File: config.mk
export PLATFORM = ihp-sg13g2
export DESIGN_NAME = issue_queue
export DESIGN_NICKNAME = d
export VERILOG_FILES = /design/src/rtl/issue_queue.sv
export SDC_FILE = /design/constraint.sdc
export NUM_CORES = 1
export LEC_CHECK = 0
export BUFFER_PORTS_ARGS = -buffer_cell sg13g2_buf_2
export CORE_AREA = 18 18 264 267
export CTS_CLUSTER_DIAMETER = 80
export DETAILED_ROUTE_END_ITERATION = 10
export DIE_AREA = 0 0 282 285
export PLACE_DENSITY_LB_ADDON = 0.12
export SLEW_MARGIN = 20
export SYNTH_ARGS = -nofsm -noshare
export SYNTH_HDL_FRONTEND = slang
export SYNTH_SLANG_ARGS = --single-unit
File: constraint.sdc
create_clock -name clk -period 1.8 [get_ports clk]
set_input_delay 0.36 -clock clk [delete_from_list [all_inputs] [get_ports clk]]
set_output_delay 0.36 -clock clk [all_outputs]
set_load 0.02 [all_outputs]
File: src/rtl/issue_queue.sv
// -----------------------------------------------------------------------------
// issue_queue_pkg / issue_queue
//
// Purpose
//   In-order issue queue between the rename/map stage and execute. Renamed
//   uops are held in a circular FIFO; the head uop issues once both of its
//   source operands are ready according to an internal busy table of
//   physical registers. A writeback broadcast in the same cycle counts as
//   ready (bypass), so a dependent head uop issues on the writeback edge.
//
// Ports
//   clk                 in   clock, all state updates on the rising edge
//   rst                 in   synchronous, active-high reset
//   en                  in   stage enable; 0 freezes enqueue and issue
//   uop_in              in   renamed uop from the map stage
//   uop_in_valid        in   uop_in carries a uop this cycle
//   full                out  queue holds IQ_DEPTH entries (map must stall)
//   busy_table_wr_en    in   mark busy_table_wr_addr busy
//   busy_table_wr_addr  in   physical tag to mark busy
//   wb_en               in   writeback broadcast, clears busy bit of wb_addr
//   wb_addr             in   physical tag being written back
//   uop_out             out  issued uop (registered)
//   uop_out_valid       out  uop_out holds an issued uop
//   exec_ready          in   execute stage accepts uop_out this cycle
// -----------------------------------------------------------------------------

package issue_queue_pkg;

  // Register tag fields are sized for the largest supported register file;
  // the queue only looks at the low $clog2(PHY_RF_DEPTH) bits.
  typedef struct packed {
    logic [7:0] id;
    logic [3:0] op;
    logic [5:0] rd;
    logic [5:0] rs1;
    logic       rs1_valid;
    logic [5:0] rs2;
    logic       rs2_valid;
  } uop_t;

endpackage

module issue_queue
  import issue_queue_pkg::*;
#(
  parameter int PHY_RF_DEPTH = 16,
  parameter int IQ_DEPTH     = 8,
  localparam int TW          = $clog2(PHY_RF_DEPTH),
  localparam int TW_Q        = $clog2(IQ_DEPTH)
) (
  input  logic          clk,
  input  logic          rst,
  input  logic          en,
  input  uop_t          uop_in,
  input  logic          uop_in_valid,
  output logic          full,
  input  logic          busy_table_wr_en,
  input  logic [TW-1:0] busy_table_wr_addr,
  input  logic          wb_en,
  input  logic [TW-1:0] wb_addr,
  output uop_t          uop_out,
  output logic          uop_out_valid,
  input  logic          exec_ready
);

  localparam logic [TW_Q:0]   DEPTH_C = (TW_Q + 1)'(IQ_DEPTH);
  localparam logic [TW_Q-1:0] PTR_ONE = TW_Q'(1);
  localparam logic [TW_Q:0]   CNT_ONE = (TW_Q + 1)'(1);

  // ---------------------------------------------------------------------------
  // State
  // ---------------------------------------------------------------------------
  uop_t                  mem [IQ_DEPTH];
  logic [TW_Q-1:0]       head;
  logic [TW_Q-1:0]       tail;
  logic [TW_Q:0]         count;
  logic [PHY_RF_DEPTH-1:0] busy;

  // ---------------------------------------------------------------------------
  // Combinational control
  // ---------------------------------------------------------------------------
  uop_t                    head_uop;
  logic                    rs1_ready;
  logic                    rs2_ready;
  logic                    slot_free;
  logic                    enq;
  logic                    issue;
  logic [TW_Q:0]           count_next;
  logic [PHY_RF_DEPTH-1:0] busy_next;

  // An operand is ready if it is unused, not busy, or being written back
  // this very cycle (the busy bit clears on the same edge the uop issues).
  function automatic logic src_ready(
    input logic                    used,
    input logic [TW-1:0]           tag,
    input logic [PHY_RF_DEPTH-1:0] busy_bits,
    input logic                    wb_hit_en,
    input logic [TW-1:0]           wb_tag
  );
    return !used || !busy_bits[tag] || (wb_hit_en && (wb_tag == tag));
  endfunction

  assign full     = (count == DEPTH_C);
  assign head_uop = mem[head];

  always_comb begin
    rs1_ready  = src_ready(head_uop.rs1_valid, head_uop.rs1[TW-1:0], busy,
                           wb_en, wb_addr);
    rs2_ready  = src_ready(head_uop.rs2_valid, head_uop.rs2[TW-1:0], busy,
                           wb_en, wb_addr);
    slot_free  = !uop_out_valid || exec_ready;

    // The entering uop is written at tail; issue looks only at the current
    // head, so a uop enqueued this edge cannot issue before the next edge
    // (when count was 0, head_uop is stale and issue is blocked by count).
    enq        = en && uop_in_valid && !full;
    issue      = en && (count != '0) && rs1_ready && rs2_ready && slot_free;

    count_next = count;
    case ({enq, issue})
      2'b10:   count_next = count + CNT_ONE;
      2'b01:   count_next = count - CNT_ONE;
      default: count_next = count;
    endcase
  end

  // Busy table next state: clear first so a same-tag set wins; tag 0 is
  // hard-wired not busy. Busy updates are independent of en.
  always_comb begin
    busy_next = busy;
    if (wb_en) begin
      busy_next[wb_addr] = 1'b0;
    end
    if (busy_table_wr_en) begin
      busy_next[busy_table_wr_addr] = 1'b1;
    end
    busy_next[0] = 1'b0;
  end

  // ---------------------------------------------------------------------------
  // Entry storage (no reset: only pointers and count are visible)
  // ---------------------------------------------------------------------------
  always_ff @(posedge clk) begin
    if (!rst && enq) begin
      mem[tail] <= uop_in;
    end
  end

  // ---------------------------------------------------------------------------
  // Pointers, count, busy table and output register
  // ---------------------------------------------------------------------------
  always_ff @(posedge clk) begin
    if (rst) begin
      head          <= '0;
      tail          <= '0;
      count         <= '0;
      busy          <= '0;
      uop_out       <= '0;
      uop_out_valid <= 1'b0;
    end else begin
      busy  <= busy_next;
      count <= count_next;
      if (enq) begin
        tail <= tail + PTR_ONE;
      end
      if (issue) begin
        head          <= head + PTR_ONE;
        uop_out       <= head_uop;
        uop_out_valid <= 1'b1;
      end else if (en && exec_ready && uop_out_valid) begin
        // Consumed with nothing to replace it; data is held.
        uop_out_valid <= 1'b0;
      end
    end
  end

endmodule

==> flow_summary.ini <==
[placed_design]
dpl_worst_slack_ps = -267
routabilityCongestion = 0.476
dp.final_hpwl_um = 34700
numPortBuffers = 80

[critical_path]
cp_slowest_cell = dfrbpq_2
startpoint_type = flop
crit_required_ps = 1970
crit_buf_inv = 6
cpLargestDelayFamily = multiplexers
crit_fanout = 7
crit_arrival_ps = 2120
crit_path_end_kind = flop
critical_path_class = flop to flop
worstPathCellList = buf_8 -> mux4_1 -> mux2_1 -> buf_8 -> mux2_1 -> mux4_1 -> a22oi_1 -> nand3_1 -> buf_4 -> buf_16 -> buf_16 -> buf_8 -> nor2b_1 -> nor3_1
cpMostUsedCell = buf_8
slowest_delay_ps = 230
r2r_setup_slack_ps = -160

[timing]
slew_headroom = 0.844
tightest_slew_ps = 392
drv_slew = 0
max_freq_mhz = 511
hold_viol = 0
layout_setup_ws_ps = -159
rsz0062_at_grt = true
period_minus_slack_ps = 1960
drv_fanout = 0
setup-violations-final = 41
clock_skew_ps = 10.9
finalCritPeriodShare = 1.09

[yosys]
synth_top_area_cell = dfrbpq_1
syn_area_per_cell_sq_um = 25.7
seq_area_frac_synth = 0.576
syn_inst = 1050
yosys_warnings = 1
ys_types = 32
synth_top_cell_area_share = 0.576
syn_area_sq_mm = 0.0270
synthTopCellsByArea = dfrbpq_1 58%, mux2_1 20%, mux4_1 9.7%, buf_1 1.7%, nor2b_1 1.4%
ys_ff_latch = 317
synth_ff_type = dfrbpq_1

[clocking]
ctsHoldBuffers = 0
path_clk_slew_ps = 30
htree_levels = 3
cts_made_buffers = 49
root_buffer = buf_8
clock_sinks = 317
cts_tree = done
clock_latency_ps = 310
clockBufferDepth = 3

[drt]
dr_wl_metal4_um = 341
wl_metal2_um = 25500
ant_nets = 0
drt_first_pass_iters = 4
wl_per_cell_um = 31.1
drtIter0Drc = 348
drc = 0
wl_um = 47000
num_vias = 8653
vias_per_cell = 5.72
wl_metal3_um = 21200

[pwr]
p_leak_uw = 1.95
power_density_mw_per_mm2 = 644
peakVddDrop_mv = 7.43

[finish]
final_layout_size_suffix_gt1_frac = 0.157
num_antenna_cells = 0
syn_to_final_growth_pct = 21.9
layout.nets = 1560
fillCellCount = 3080
postLayoutCoreUtil = 0.544

[job]
max_cap_viol_count = 0

[worst_hold_path]
hp-class = primary input to flop
holdCritStartpoint = rst

[floorplanning]
num_rows = 65
core_area_sq_mm = 0.0604
fp.dieArea_sq_mm = 0.0804
start_util = 0.447
nWellTaps = 0
die_w_um = 282
die_h_um = 285
ios = 81

[global_route]
antenna_found_initial = 0
grt_start_max_net_pins = 9
grt_pass1_wl_um = 71600
grt_pass1_vias = 9687
grt_usage = 0.0765
grt_overflow = 0

[outcome]
violations = negative setup slack
status = complete, but fails checks
## worst paths after layout
check / to / cells past startpoint
max: uop_out[12] / 14
min: tail[0] / 2
max reg2reg: uop_out[12] / 14
min reg2reg: uop_out[8] / 2
## metrics by stage
stage	std cells	hold WS (ps)	instance area (sq um)	TNS, ps	power, uW
after global routing	1514	213	32900	-9750	21900
final	1514	244	32900	-4150	21200
after detailed placement	1456	297	30200	-9660	15100
after CTS	1511	203	32700	-3340	21100
after floorplan	1366	287	29300	0	14000
after global placement	1456	293	30200	-9480	15100
## repair_timing
item / 4_1_cts / 5_1_grt
setup buffers: 3 / 4
gates resized for setup: 52 / 23
pin swaps: 27 / 14
endpoints found under the setup margin: 43 / 210
## sequential cells by signal, summed over array words and instances (netlist names), named ones only
register	cells
mem	256
tail	3
uop_out	32
busy	15
head	3
uop_out_valid	1
count	4
## power by group
part / switching [uW] / internal (uW) / total [uW]
Clock: 2020 / 3590 / 5610
Sequential: 337 / 10800 / 11100
Combinational: 1760 / 2650 / 4410
Total: 4120 / 17000 / 21200
## synth_stat cells, types with 17 or more instances
library cell	number
a21oi_1	17
buf_1	62
buf_2	34
dfrbpq_1	317
mux2_1	299
mux4_1	69
nand2_1	24
nor2_1	49
nor2b_1	42
nor3_1	38
o21ai_1	17
## area by class of cell
cell class | count | area [sq um] | area share
clock buffer | 49 | 2030 | 0.0616
clock inverter | 3 | 16.3 | 0.000497
inverter | 7 | 38.1 | 0.00116
multi-input combinational | 614 | 10500 | 0.319
sequential | 317 | 15500 | 0.473
tie | 317 | 2300 | 0.0700
timing repair buffer | 207 | 2460 | 0.0748
## placed cells by master (no fill, tap or decap), types with 2 or more instances in the layout
cell type	count
xnor2_1	11
a21o_1	2
buf_4	17
a21oi_1	16
nand2_2	2
nor2b_2	6
dfrbpq_2	3
nand4_1	2
and2_1	5
nand2_1	22
or3_1	3
buf_16	49
nand2b_1	6
buf_2	99
inv_1	10
and3_1	3
nor2_2	12
a22oi_1	5
nand3b_1	4
nand3_1	11
mux4_1	69
buf_8	28
nor3_1	23
nor2b_1	36
mux2_1	296
nor3_2	15
nor2_1	37
buf_1	63
dfrbpq_1	314
tiehi	317
o21ai_1	17
mux2_2	5
## per-layer routing
metal / global-route usage / part of all wire
Metal2: 0.188 / 0.54
Metal4: 0 / 0.0073
Metal5: 0 / 0
Metal3: 0.125 / 0.45
## kinds of logic (layout without fill, tap and decap cells)
group                  Yosys count  after routing  share of synthesized area
flip-flops                     317            317                      0.576
buffers and inverters          118            266                     0.0419
AND/OR/NAND/NOR                191            191                     0.0612
XOR/XNOR                        12             12                    0.00646
other                            1            317                   0.000269
AO/OA/AOI/OAI                   41             41                     0.0144
multiplexers                   370            370                      0.300
Note: power is estimated with default switching activity, not from simulation.
